<file path="src/rtl/bist_pkg.sv">
// Shared BIST types and the MISR step function (same tap convention as the LFSR generator).
package bist_pkg;

  typedef enum logic [1:0] {StIdle, StCompact, StCompare, StDone} state_e;

  // Widest signature misr_next can handle.
  localparam int unsigned MisrMaxW = 64;

  localparam logic [4:0] DefaultPoly5 = 5'b10100;

  // Shift left, feedback into bit 0, then fold in the response. Callers zero-extend their
  // operands and keep only their own low bits, so one function serves every width.
  function automatic logic [MisrMaxW-1:0] misr_next(input logic [MisrMaxW-1:0] sig,
                                                     input logic [MisrMaxW-1:0] resp,
                                                     input logic [MisrMaxW-1:0] poly);
    misr_next = {sig[MisrMaxW-2:0], ^(sig & poly)} ^ resp;
  endfunction

endpackage

</file>
<file path="src/rtl/misr_core.sv">
// Multiple-input signature register: load has priority over a compaction step.
module misr_core
  import bist_pkg::*;
#(
  parameter int unsigned      WIDTH  = 5,
  parameter int unsigned      RESP_W = 2,
  parameter logic [WIDTH-1:0] POLY   = WIDTH'(DefaultPoly5),
  parameter logic [WIDTH-1:0] SEED   = '0
) (
  input  logic              clk,
  input  logic              reset,
  input  logic              load,
  input  logic              en,
  input  logic [RESP_W-1:0] resp,
  output logic [WIDTH-1:0]  sig
);

  logic [WIDTH-1:0] sig_q, sig_d;

  always_comb begin
    sig_d = sig_q;
    if (load) begin
      sig_d = SEED;
    end else if (en) begin
      sig_d = WIDTH'(misr_next(MisrMaxW'(sig_q), MisrMaxW'(resp), MisrMaxW'(POLY)));
    end
  end

  always_ff @(posedge clk) begin
    if (reset) begin
      sig_q <= SEED;
    end else begin
      sig_q <= sig_d;
    end
  end

  assign sig = sig_q;

endmodule

</file>
<file path="src/rtl/bist_misr_analyzer.sv">
// BIST response compactor: MISR over PATTERN_COUNT responses, then golden compare.
// Optional X-masking of response bits when BIST_MISR_XMASK_EN is defined.
module bist_misr_analyzer
  import bist_pkg::*;
#(
  parameter int unsigned      WIDTH         = 5,
  parameter int unsigned      RESP_W        = 2,
  parameter int unsigned      PATTERN_COUNT = 31,
  parameter logic [WIDTH-1:0] POLY          = WIDTH'(DefaultPoly5),
  parameter logic [WIDTH-1:0] SEED          = '0
) (
  input  logic                                 clk,
  input  logic                                 reset,
  input  logic                                 start,
  input  logic                                 resp_valid,
  input  logic [RESP_W-1:0]                    resp_data,
`ifdef BIST_MISR_XMASK_EN
  input  logic [RESP_W-1:0]                    resp_mask,
`endif
  input  logic [WIDTH-1:0]                     golden_sig,
  output logic                                 busy,
  output logic                                 done,
  output logic                                 pass,
  output logic [WIDTH-1:0]                     signature,
  output logic [$clog2(PATTERN_COUNT+1)-1:0]   pat_count
);

  localparam int unsigned     CntW    = $clog2(PATTERN_COUNT + 1);
  localparam logic [CntW-1:0] LastCnt = CntW'(PATTERN_COUNT - 1);
  localparam logic [CntW-1:0] MaxCnt  = CntW'(PATTERN_COUNT);

  state_e            state_q, state_d;
  logic [CntW-1:0]   cnt_q, cnt_d;
  logic              pass_q, pass_d;
  logic              misr_load, misr_en;
  logic [RESP_W-1:0] comp_resp;

`ifdef BIST_MISR_XMASK_EN
  assign comp_resp = resp_data & ~resp_mask;
`else
  assign comp_resp = resp_data;
`endif

  misr_core #(
    .WIDTH  (WIDTH),
    .RESP_W (RESP_W),
    .POLY   (POLY),
    .SEED   (SEED)
  ) u_misr (
    .clk   (clk),
    .reset (reset),
    .load  (misr_load),
    .en    (misr_en),
    .resp  (comp_resp),
    .sig   (signature)
  );

  always_comb begin
    state_d   = state_q;
    cnt_d     = cnt_q;
    pass_d    = pass_q;
    misr_load = 1'b0;
    misr_en   = 1'b0;
    unique case (state_q)
      StIdle, StDone: begin
        // A response arriving with start is dropped; the run begins clean.
        if (start) begin
          misr_load = 1'b1;
          cnt_d     = '0;
          pass_d    = 1'b0;
          state_d   = StCompact;
        end
      end
      StCompact: begin
        if (resp_valid) begin
          misr_en = 1'b1;
          if (cnt_q != MaxCnt) begin
            cnt_d = cnt_q + 1'b1;
          end
          if (cnt_q == LastCnt) begin
            state_d = StCompare;
          end
        end
      end
      StCompare: begin
        pass_d  = (signature == golden_sig);
        state_d = StDone;
      end
      default: state_d = StIdle;
    endcase
  end

  always_ff @(posedge clk) begin
    if (reset) begin
      state_q <= StIdle;
      cnt_q   <= '0;
      pass_q  <= 1'b0;
    end else begin
      state_q <= state_d;
      cnt_q   <= cnt_d;
      pass_q  <= pass_d;
    end
  end

  assign busy      = (state_q == StCompact) || (state_q == StCompare);
  assign done      = (state_q == StDone);
  assign pass      = pass_q;
  assign pat_count = cnt_q;

endmodule
</file>
<file path="config.mk">
export PLATFORM = asap7
export DESIGN_NAME = bist_misr_analyzer
export DESIGN_NICKNAME = d
export VERILOG_FILES = /design/src/rtl/bist_pkg.sv /design/src/rtl/misr_core.sv /design/src/rtl/bist_misr_analyzer.sv
export SDC_FILE = /design/constraint.sdc
export NUM_CORES = 1
export LEC_CHECK = 0
export ABC_AREA = 0
export BUFFER_PORTS_ARGS = -buffer_cell BUFx4_ASAP7_75t_R
export CAP_MARGIN = 0
export CORE_UTILIZATION = 25
export CORNER = WC
export DETAILED_ROUTE_END_ITERATION = 10
export SYNTH_ARGS = -nofsm -noshare
export SYNTH_HDL_FRONTEND = slang
export SYNTH_SLANG_ARGS = --single-unit
export TNS_END_PERCENT = 20
</file>
<file path="constraint.sdc">
# times in ps, capacitances in fF
create_clock -name clk -period 580 [get_ports clk]
set_input_delay 116 -clock clk [delete_from_list [all_inputs] [get_ports clk]]
set_output_delay 116 -clock clk [all_outputs]
set_load 10 [all_outputs]
</file>
After elaboration in Yosys (flattened, before gate mapping):

Cells that the tools add are included.

* register bits: 13
* bits in read-only memories: 0
* memories: 0
* memory bits (writable): 0
* logic and storage cells: 40
* latch bits: 0

* multiply operators: 0
* bitwise gates (word level): 1
* reduce and logical (&&, ||, !) cells: 10
* $add $sub $neg: 1
* div/mod/pow operators: 0
* shift operators: 0
* magnitude comparators: 0
* muxes and demuxes: 14
* eq/ne operators: 10

Operator list (number)
* $reduce_xor 64->1: 1
* $mux 5: 3
* $pmux 5 s2: 1
* $ne 2x2->1 const B: 4
* $mux 2: 3
* $pmux 2 s3: 1
* $add 5x1->5 const B: 1
* $eq 5x5->1: 1
* $eq 5x5->1 const B: 1
* $mux 1: 5
* $ne 5x5->1 const B: 1
* $xor 5x2->5: 1
* $eq 2x2->1 const B: 2
* $reduce_and 4->1: 1
* $reduce_bool 2->1: 2
* $reduce_or 2->1: 2
* $reduce_and 3->1: 1
* $eq 2x1->1 const B: 1
* $logic_not 2->1: 1
* $pmux 1 s2: 1
* $reduce_and 2->1: 1
* $logic_or 1x1->1: 1

Longest topological paths before layout:

Gate-level depths: netlist of run 1.

* depth in word-level cells: 4
* depth in mapped cells: 6

By module:

Synthesis of run 1 repeated with hierarchy kept, for this count alone.

* cell total of the unflattened synthesis: 103
* area total of the unflattened synthesis: 12.437 µm²

Modules (own cells, without submodules)
* bist_misr_analyzer: cells each 71, times used 1, area an instance 8.267 µm²
* misr_core: cells each 32, times used 1, area an instance 4.170 µm²

Least setup slack after synthesis of run 1:

No wires, ideal clock.

* path kind: register to register
* start: register cnt_q[0], in the netlist pat_count[0]
* end: register cnt_q[0], in the netlist pat_count[0]
* path slack: 216.5 ps
* buffers on the path: 0
* cell stages (with the launch flop): 5
* required time: 550.1 ps
* library setup time: 29.9 ps
* arrival: 333.5 ps
* clock period less this slack: 363.5 ps
* path through: DFFHQNx1 > INVx1 > OR4x1 > OR4x1 > OAI21x1

* longest elaborated chain between the ends: 4
* elaborated cells between the ends (all ways): 7

RTL lines
* start: declaration: RTL line bist_misr_analyzer.sv:33 `logic [CntW-1:0] cnt_q, cnt_d;`
* start signal: assignment: RTL line bist_misr_analyzer.sv:100 `cnt_q <= cnt_d;`
* $add 5x1->5: RTL line bist_misr_analyzer.sv:78 `cnt_d = cnt_q + 1'b1;`
* $mux 5: RTL line bist_misr_analyzer.sv:77 `if (cnt_q != MaxCnt) begin`
* $mux 5: RTL line bist_misr_analyzer.sv:75 `if (resp_valid) begin`
* $pmux 5 s2: RTL line bist_misr_analyzer.sv:64 `unique case (state_q)`

Several ways; a longest one is shown, not always the timed one. The select of a mux whose other input is x is not followed.
A chain may end at the register's enable or synchronous reset.

Worst setup path in the final report of run 1:

* start: register state_q[0]
* end: output busy

* longest elaborated chain between the ends: 2
* elaborated cells between the ends (all ways): 3

RTL lines
* start: declaration: RTL line bist_misr_analyzer.sv:32 `state_e state_q, state_d;`
* start signal: assignment: RTL line bist_misr_analyzer.sv:95 `state_q <= StIdle;`
* start signal: assignment: RTL line bist_misr_analyzer.sv:99 `state_q <= state_d;`
* $eq 2x1->1 / $eq 2x2->1 (equally long branches): RTL line bist_misr_analyzer.sv:105 `assign busy = (state_q == StCompact) || (state_q == StCompare);`
* $logic_or 1x1->1 (*): RTL line bist_misr_analyzer.sv:105
* end: declaration: RTL line bist_misr_analyzer.sv:21 `output logic busy,`

Every way passes the cells marked *; elsewhere a longest branch is shown, timed or not.

==> impl_results.md, run 1 <==
- Library cells used by synthesis: 27
- Post-synthesis compound-gate area fraction: 21.6%
- RSZ-0062 raised after global routing: false
- Final Skew: 4.86 ps
- GPL Wtd Cong: 0.482
- Worst endpoint required time: roughly 460 ps
- H-tree depth: 1
- Register area share after synthesis: between 30% and 40%
- Ant diodes: 0
- FF+latch count, synth: 13
- Worst slew margin: 51.4%
- Cts repair resizes: 0
- DR WL/cell: 1.33 um
- Pin count of the biggest net entering global routing: 12
- Fmax: between 2000 and 2500 MHz
- Initial Util: a little over a quarter
- Simple-Gate Fraction of Synth Area: 24.0%
- Final std cells w/o fill: roughly 170
- Layout net count: between 100 and 150
- Post-synthesis xor/xnor area fraction: approximately an eighth
- Leakage: approximately 0.2 uW
- Post-route setup slack: around 130 ps
- Die H: 9.04 um
- Core area: 47.0 um2
- Syn avg cell area: roughly 0.13 um2
- Drt pass-1 iters: 3
- Setup bufs post-CTS: 0
- Crit. End Element: output port
- Setup Crit Path Kind: reg -> out
- Syn_nets: around 110
- Period minus WS final: between 400 and 500 ps
- Placed Instances: 162
- Final worst-path cycle share: between 70% and 80%
- Warnings from Yosys: 1
- Die width: approximately 9 um
- Post-route ant nets: 0
- Worst Path Max Fanout: 11
- GRT Total Usage: around 3.6%
- Vias per inst: approximately 5.3
- Detailed Route Iter0 Violations: 6
- Worst setup SP type: flop
- Predominant post-synthesis flop cell: DFFHQNx1
- Drc violations: 0
- I/O pin count: 24
- Clk root buf: BUFx2
- Adder-Cell Fraction of Synth Area: 0%
- Hold slack: roughly 75 ps
- Final core occ: between 30% and 40%
- Clock sinks: 13
- CTS tree: done
- Worst-Margin Slew: about 160 ps
- Worst EP arrival: around 330 ps
- Maximum VDD drop: roughly 510 uV
- Main combinational cell family by area after synthesis: simple AND/OR/NAND/NOR gates
- Port Buffers: 23
- Slew Limit Fails: 0
- Num CTS Buffers: 3
- Clk buf depth: 2
- Cts hold-fix bufs: 0
- Outcome: finished clean
- Final Hold Fails: 0
- Fraction of layout cells with a size suffix above 1: about two fifths
- Final HPWL DP: 187 um
- Setup TNS: 0 ps
- Vias: slightly below 900
- Vias in the first global route: slightly below 900
- Synthesized area: 12.4 um2
- Power Density: 2970 nW/um2
- Clock slew at reported path FFs: ~38 ps
- Max_cap viols: 0
- Async SR Flop Fraction: 0%
- WL final: ~220 um
- Hold Path Class: in -> reg
- Filler cells: approximately 230
- Worst-skew pair later-pin latency: 62 ps
- Post-Syn Instances: between 90 and 100
- Layout area overhead: 27.0%
- Row Count: 25
- Global-route wire length before repair: around 360 um
- Die area: just over 80 um2
- Overflow after GRT: 0
- # setup viols final: 0
- Worst slack at placement: between 200 and 250 ps
## layout make-up
class	instances	area, um2	area share (%)
Timing Repair Buffer	23	2.35	14.9
Multi-Input combinational cell	60	7.09	45.1
Inverter	16	0.744	4.73
Clock buffer	4	0.292	1.86
Sequential cell	13	3.79	24.1
Tap cell	50	1.46	9.28
## synth_stat cells (2+ instances only)
master / number / area (um2)
XOR2x2: 6 / 0.962
BUFx6f: 3 / 0.437
BUFx3: 2 / 0.175
AOI211x1: 5 / 0.875
OA21x2: 3 / 0.306
AND3x1: 2 / 0.175
OR4x1: 4 / 0.408
OR3x1: 2 / 0.175
AOI21x1: 2 / 0.233
NOR2x1: 11 / 0.962
BUFx2: 2 / 0.146
OAI21x1: 3 / 0.350
INVx1: 14 / 0.612
AND4x1: 5 / 0.510
XNOR2x2: 3 / 0.481
DFFHQNx1: 13 / 3.79
OA211x2: 3 / 0.350
AO32x1: 3 / 0.350
NAND2x1: 2 / 0.175
## per-layer routing
metal  wire (um)  track usage, %
M2            84            7.49
M7             0               0
M5            10            1.31
M6             0               0
M4            21            2.34
M3           103            6.54
## through the flow
step	power, uW	instance area [um2]
floorplan	32.7	12.4
global placement	35.3	15.4
detailed placement	35.4	15.4
CTS	47.1	15.7
global route	48.4	15.7
finish	46.7	15.7
## critical path: stages, from the launching register on
cell and delay [ps]:
DFFHQNx1 140, XOR2x2 77, BUFx4 54
## sequential cells by signal, summed over array words and instances (netlist names)
register    count
pass            1
u_misr.sig      5
state_q         2
pat_count       5
## power by group
| group | internal [uW] | switching [uW] |
|---|---|---|
| clock network | 5.44 | 6.74 |
| registers | 21.6 | 1.10 |
| logic | 5.57 | 6.05 |
## path summary, 6_finish.rpt
check                             startpoint            to  slack, ps  cells after the start
worst max register to register    state_q[0]  pat_count[3]        202                      4
worst max-delay path              state_q[0]          busy        130                      2
worst min-delay path                   reset    state_q[0]         75                      2
worst min register to register  pat_count[4]  pat_count[4]         89                      1
## cells in the final DEF (no fill, tap or decap)
master / netlist / final
AND2x2: 1 / 1
AND3x1: 2 / 2
AND4x1: 5 / 5
AND5x1: 1 / 1
AO32x1: 3 / 3
AOI211x1: 5 / 5
AOI21x1: 2 / 2
AOI221x1: 1 / 1
BUFx2: 2 / 4
BUFx4: 0 / 23
DFFHQNx1: 13 / 13
INVx1: 14 / 14
INVx2: 1 / 1
INVx3: 1 / 1
NAND2x1: 2 / 2
NOR2x1: 11 / 11
NOR3x1: 1 / 1
OA211x2: 3 / 3
OA21x2: 3 / 3
OAI21x1: 3 / 3
OR2x2: 1 / 1
OR3x1: 2 / 2
OR4x1: 4 / 4
OR5x1: 1 / 1
XNOR2x2: 3 / 3
XOR2x2: 6 / 6
## logic make-up after synthesis
kind of cell	Yosys count
flip-flops	13
buffers and inverters	23
AO/OA/AOI/OAI	20
AND/OR/NAND/NOR	31
XOR/XNOR	9
Note: power is estimated with default switching activity, not from simulation.
==> inputs of run 2 (changes only) <==
Settings changed: ABC_AREA 0 to 1.
Clock period 580 ps to 460 ps, I/O delays scaled along.
==> impl_results.md, run 2 <==
- Outcome: finished clean
- I/O pin count: 24 (unchanged)
- Row Count: 27 (+8.0%)
- Worst reg-to-reg setup slack: 74 ps (-129 ps)
- Worst-skew pair later-pin latency: 63 ps (+2 ps)
- Synth area leader: DFFHQNx1
- Fraction of layout cells with a size suffix above 1: 33.6% (-6.1 points)
- Final Hold Fails: 0 (unchanged)
- Worst-Margin Slew: 155 ps (-0.604 ps)
- Commonest cells post-synth: NAND2x1 (21), INVx1 (15), AOI21x1 (13), DFFHQNx1 (13), NOR2x1 (13)
- Slowest-stage cell, CP: DFFHQNx1
- H-tree depth: 1 (unchanged)
- Final Skew: 4.54 ps (-0.325 ps)
- Hold Path Class: in -> reg
- Clock sinks: 13 (unchanged)
- GPL Wtd Cong: 0.492 (+2.2%)
- Leakage: 0.219 uW (+11%)
- Final HPWL DP: 218 um (+17%)
- Predominant post-synthesis flop cell: DFFHQNx1
- RSZ-0062 raised after global routing: false
- Register area share after synthesis: 26.5% (-4.1 points)
- Period minus WS final: 429 ps
- Worst path cell trace: XOR2x2 > BUFx4
- Die H: 9.56 um (+5.8%)
- GRT Total Usage: 3.88% (+0.28 points)
- Pin count of the biggest net entering global routing: 9 (-3)
- Syn_nets: 127 (+19%)
- Synth top area share: 26.5% (-4.1 points)
- Core area: 54.7 um2 (+16%)
- Main combinational cell family by area after synthesis: simple AND/OR/NAND/NOR gates
- Synthesized area: 14.3 um2 (+15%)
- Final core occ: 33.3% (-0.12 points)
- CTS tree: done
- Reg2reg path depth: 6 (+2)
- Setup TNS: 0 ps (unchanged)
- Die area: 91.4 um2 (+12%)
- Syn avg cell area: 0.123 um2 (-4.5%)
- Cts hold-fix bufs: 0 (unchanged)
- Clock slew at reported path FFs: 43 ps (+5 ps)
- Cell with the most instances after synthesis: NAND2x1
- Worst setup SP type: flop
- Worst endpoint required time: 368 ps (-96 ps)
- Most frequent cells in the layout: BUFx4 (23), NAND2x1 (21), INVx1 (15)
- Post-synthesis xor/xnor area fraction: 5.61% (-6.0 points)
- Ant diodes: 0 (unchanged)
- M4 WL post-DR: 20 um (-4.8%)
- Post-synthesis compound-gate area fraction: 21.8% (+0.28 points)
- Power Density: 5260 nW/um2 (+77%)
- Slew Limit Fails: 0 (unchanged)
- Library cells used by synthesis: 23 (-15%)
- Vias per inst: 5.03 (-5.8%)
- Global-route wire length before repair: 441 um (+21%)
- Drc violations: 0 (unchanged)
- Port Buffers: 23 (unchanged)
- Final worst-path cycle share: ~93%
- Setup Crit Path Kind: reg -> out
- Num CTS Buffers: 3 (unchanged)
- Die width: 9.56 um (+5.8%)
- Warnings from Yosys: 1 (unchanged)
- Drt pass-1 iters: 3 (unchanged)
- Fin area: 18.2 um2 (+16%)
- Max_cap viols: 0 (unchanged)
- Maximum VDD drop: 1190 uV (+130%)
- WL final: 260 um (+18%)
- Layout area overhead: 27.6%
- Placed inst area: 17.8 um2 (+15%)
- Fmax: 2330 MHz
- Initial Util: 26.1% (-0.21 points)
- Clk buf depth: 2 (unchanged)
- Detailed Route Iter0 Violations: 1 (-5)
- Setup bufs post-CTS: 0 (unchanged)
- DR WL/cell: 1.34 um (+1.1%)
- Slowest cell delay on critical path: 148 ps (+8 ps)
- Most common cell after layout, fill and taps aside: BUFx4
- Vias in the first global route: 1,003 (+15%)
- Worst EP arrival: 337 ps (+3 ps)
- M3 wire len: 126 um (+22%)
- Adder-Cell Fraction of Synth Area: 0% (unchanged)
- Post-route ant nets: 0 (unchanged)
- Post-Syn Instances: 116 (+21%)
- Worst Path Max Fanout: 7 (-4)
- Wire length on M2: 105 um (+25%)
- Overall power: 95.9 uW (+110%)
- Vias: 975 (+10%)
- Layout net count: 152 (+19%)
- Async SR Flop Fraction: 0% (unchanged)
- Simple-Gate Fraction of Synth Area: 36.7% (+13 points)
- Clk root buf: BUFx2
- WHS Path Cells: 2 (unchanged)
- # setup viols final: 0 (unchanged)
- Top cells by area, synth: DFFHQNx1 (27%), NAND2x1 (13%), AOI21x1 (11%)
- Crit. End Element: output port
- Overflow after GRT: 0 (unchanged)
- FF+latch count, synth: 13 (unchanged)
- Cts repair resizes: 0 (unchanged)
- Worst slew margin: 51.6% (+0.19 points)
run 2: critical path: cells and delay by family, from the launching register on:
kind	cells	cell delay, ps
xor gates and xnor gates	1	67
buffers and inverters	1	58
DFF	1	148
run 2: layer usage:
| layer | part of all wire (%) | vias up | track usage (%) |
|---|---|---|---|
| M7 | 0 | - | 0 |
| M6 | 0 | 0 | 0 |
| M5 | 3.1 | 0 | 0.768 |
| M4 | 7.7 | 13 | 2.16 |
| M3 | 48 | 42 | 7.79 |
| M2 | 40 | 510 | 8.09 |
| M1 | - | 410 | - |
run 2: through the flow:
step,hold WS (ps),worst slack [ps],std cells
2_1_floorplan,90.1,83.6,116
3_3_place_gp,97.5,92.2,190
3_5_place_dp,100,79.4,190
4_1_cts,51.4,27.0,194
5_1_grt,49.4,17.9,194
6_report,53.1,31.1,194
run 2: final timing paths:
path | endpoint | startpoint
worst max-delay path | busy | state_q[1]
worst min-delay path | pass | reset
worst min register to register | pat_count[4] | pat_count[4]
worst max register to register | pat_count[3] | state_q[1]
run 2: final cells by class:
class / count / area, um2
Fill cell: 280 / 36.5
Multi-Input combinational cell: 81 / 9.17
Sequential cell: 13 / 3.79
Timing Repair Buffer: 24 / 2.42
Tap cell: 54 / 1.57
Inverter: 18 / 0.846
Clock buffer: 4 / 0.423
run 2: kinds of logic (layout without fill, tap and decap cells):
group / Yosys count / count (layout)
buf+inv: 22 / 46
compound gates: 25 / 25
simple gates: 51 / 51
flops: 13 / 13
xor+xnor: 5 / 5
run 2: where the power goes:
part / internal [uW] / leakage (uW) / switching, uW
Sequential: 29.2 / 0.0336 / 4.21
Combinational: 14.6 / 0.178 / 25.7
Clock: 12.3 / 0.00707 / 9.72
==> inputs of run 3 (changes only) <==
Settings changed: RECOVER_POWER set to 25.
==> impl_results.md, run 3 (synthesized netlist as in run 2, its figures left out) <==
- Outcome: finished clean
- Int Power: 55.9 uW (-0.25%)
- CTS tree: done
- Slowest cell delay on critical path: 148 ps (about the same)
- Layout net count: 152 (unchanged)
- Cts repair resizes: 0 (unchanged)
- Worst endpoint required time: 368 ps (about the same)
- Detailed Route Iter0 Violations: 1 (unchanged)
- Hold Path Class: in -> reg
- Clk root buf: BUFx2
- Final worst-path cycle share: 93.2% (unchanged)
- Layout area overhead: 26.7%
- Slew Limit Fails: 0 (unchanged)
- Slowest-stage cell, CP: DFFHQNx1
- GRT Total Usage: 3.88% (unchanged)
- Num CTS Buffers: 3 (unchanged)
- Period minus WS final: 429 ps (unchanged)
- Global-route wire length before repair: 441 um (unchanged)
- Maximum VDD drop: 1190 uV (about the same)
- RSZ-0062 raised after global routing: false
- Die area: 91.4 um2 (unchanged)
- Max_cap viols: 0 (unchanged)
- Worst Path Max Fanout: 7 (unchanged)
- DR WL/cell: 1.34 um (unchanged)
- Combinational Power Share: 42.1% (about the same)
- Switch Pwr: 39.6 uW (about the same)
- Initial Util: 26.1% (unchanged)
- Final Skew: 4.54 ps (unchanged)
- Vias in the first global route: 1,003 (unchanged)
- Setup bufs post-CTS: 0 (unchanged)
- Setup TNS: 0 ps (unchanged)
- Worst slew margin: 51.6% (unchanged)
- Clock slew at reported path FFs: 43 ps (about the same)
- Overflow after GRT: 0 (unchanged)
- Power Density: 5290 nW/um2 (+0.49%)
- Vias per inst: 5.03 (unchanged)
- Clock network power share: 23.0% (about the same)
- # setup viols final: 0 (unchanged)
- Vias: 975 (unchanged)
- Setup Crit Path Kind: reg -> out
- Buf+Inv Stages, Crit Path: 1 (unchanged)
- Fraction of layout cells with a size suffix above 1: 33.6% (unchanged)
- Core area: 54.7 um2 (unchanged)
- Drc violations: 0 (unchanged)
- GPL Wtd Cong: 0.492 (unchanged)
- Drt pass-1 iters: 3 (unchanged)
- WL final: 260 um (unchanged)
- Final HPWL DP: 218 um (unchanged)
- Fmax: 2330 MHz (unchanged)
- Clk buf depth: 2 (unchanged)
- Most frequent cells in the layout: NAND2x1 (21), BUFx4 (19), INVx1 (15)
- H-tree depth: 1 (unchanged)
- Port Buffers: 23 (unchanged)
- Worst path cell trace: XOR2x2 > BUFx4
- Leakage: 0.211 uW (-3.4%)
- Fin area: 18.1 um2 (-0.64%)
- Clock sinks: 13 (unchanged)
- Ant diodes: 0 (unchanged)
- Worst setup SP type: flop
- Sw Ratio: 41.4% (+0.064 points)
- Worst-skew pair later-pin latency: 63 ps (about the same)
- Most common cell after layout, fill and taps aside: NAND2x1
- I/O pin count: 24 (unchanged)
- Placed inst area: 17.8 um2 (unchanged)
- Worst EP arrival: 337 ps (about the same)
- Filler cells: 282 (+0.71%)
- Post-route ant nets: 0 (unchanged)
- Die H: 9.56 um (unchanged)
- Crit. End Element: output port
- Pin count of the biggest net entering global routing: 9 (unchanged)
- Row Count: 27 (unchanged)
- Power share of the sequential group: 34.9% (about the same)
- Final Hold Fails: 0 (unchanged)
- Cell family with most CP delay: flip-flops
- Die width: 9.56 um (unchanged)
- Worst-Margin Slew: 155 ps (unchanged)
- Cts hold-fix bufs: 0 (unchanged)
## run 3: cell types whose count changed in the layout (fill, tap and decap cells not counted)
cell   before  now
BUFx2       4    8
BUFx4      23   19
## run 3: path summary, 6_finish.rpt
| check | startpoint | end | slack, ps | depth (start not counted) |
|---|---|---|---|---|
| worst min register to register | pat_count[4] | pat_count[4] | 98 | 1 |
| worst max-delay path | state_q[1] | busy | 31 | 2 |
| worst min-delay path | reset | pass | 53 | 2 |
| worst max register to register | state_q[1] | pat_count[3] | 74 | 6 |
## run 3: power by group through the flow
stage / Combinational [uW] / Clock, uW / Sequential (uW)
after detailed placement: 40.8 / 0 / 34.5
after CTS: 40.9 / 22.5 / 33.4
after global placement: 40.4 / 0 / 34.4
after floorplan: 37.3 / 0 / 32.2
after global routing: 42.2 / 23.4 / 33.7
final: 40.3 / 22.1 / 33.4
## run 3: through the flow
step | setup WS [ps] | utilization [%] | hold WS [ps] | total power, uW | std cells
after global routing | 17.9 | 33.1 | 49.4 | 99.3 | 194
after detailed placement | 79.4 | 32.5 | 100 | 75.3 | 190
after floorplan | 83.6 | - | 90.1 | 69.5 | 116
final | 31.1 | 33.1 | 53.1 | 95.8 | 194
after global placement | 92.2 | 32.5 | 97.5 | 74.8 | 190
after CTS | 27.0 | 33.3 | 51.4 | 96.8 | 194
## run 3: area by class of cell
cell class	count	area (um2)	area share, %
multi-input cells	81	9.17	50.6
inverters	18	0.846	4.67
repair buffers	24	2.30	12.7
clock buffers	4	0.423	2.33
well taps	54	1.57	8.70
flip-flops and latches	13	3.79	20.9
## run 3: worst register-to-register path, delay by kind of cell, from the launching register on
kind | cells | stage delay (ps)
simple gates | 6 | 243
flops | 1 | 142
## run 3: per-layer routing
layer	share of wire [%]	routed length [um]	global-route usage, %
M7	0	0	0
M6	0	0	0
M5	3.1	8	0.768
M4	7.7	20	2.16
M3	48	126	7.79
M2	40	105	8.09
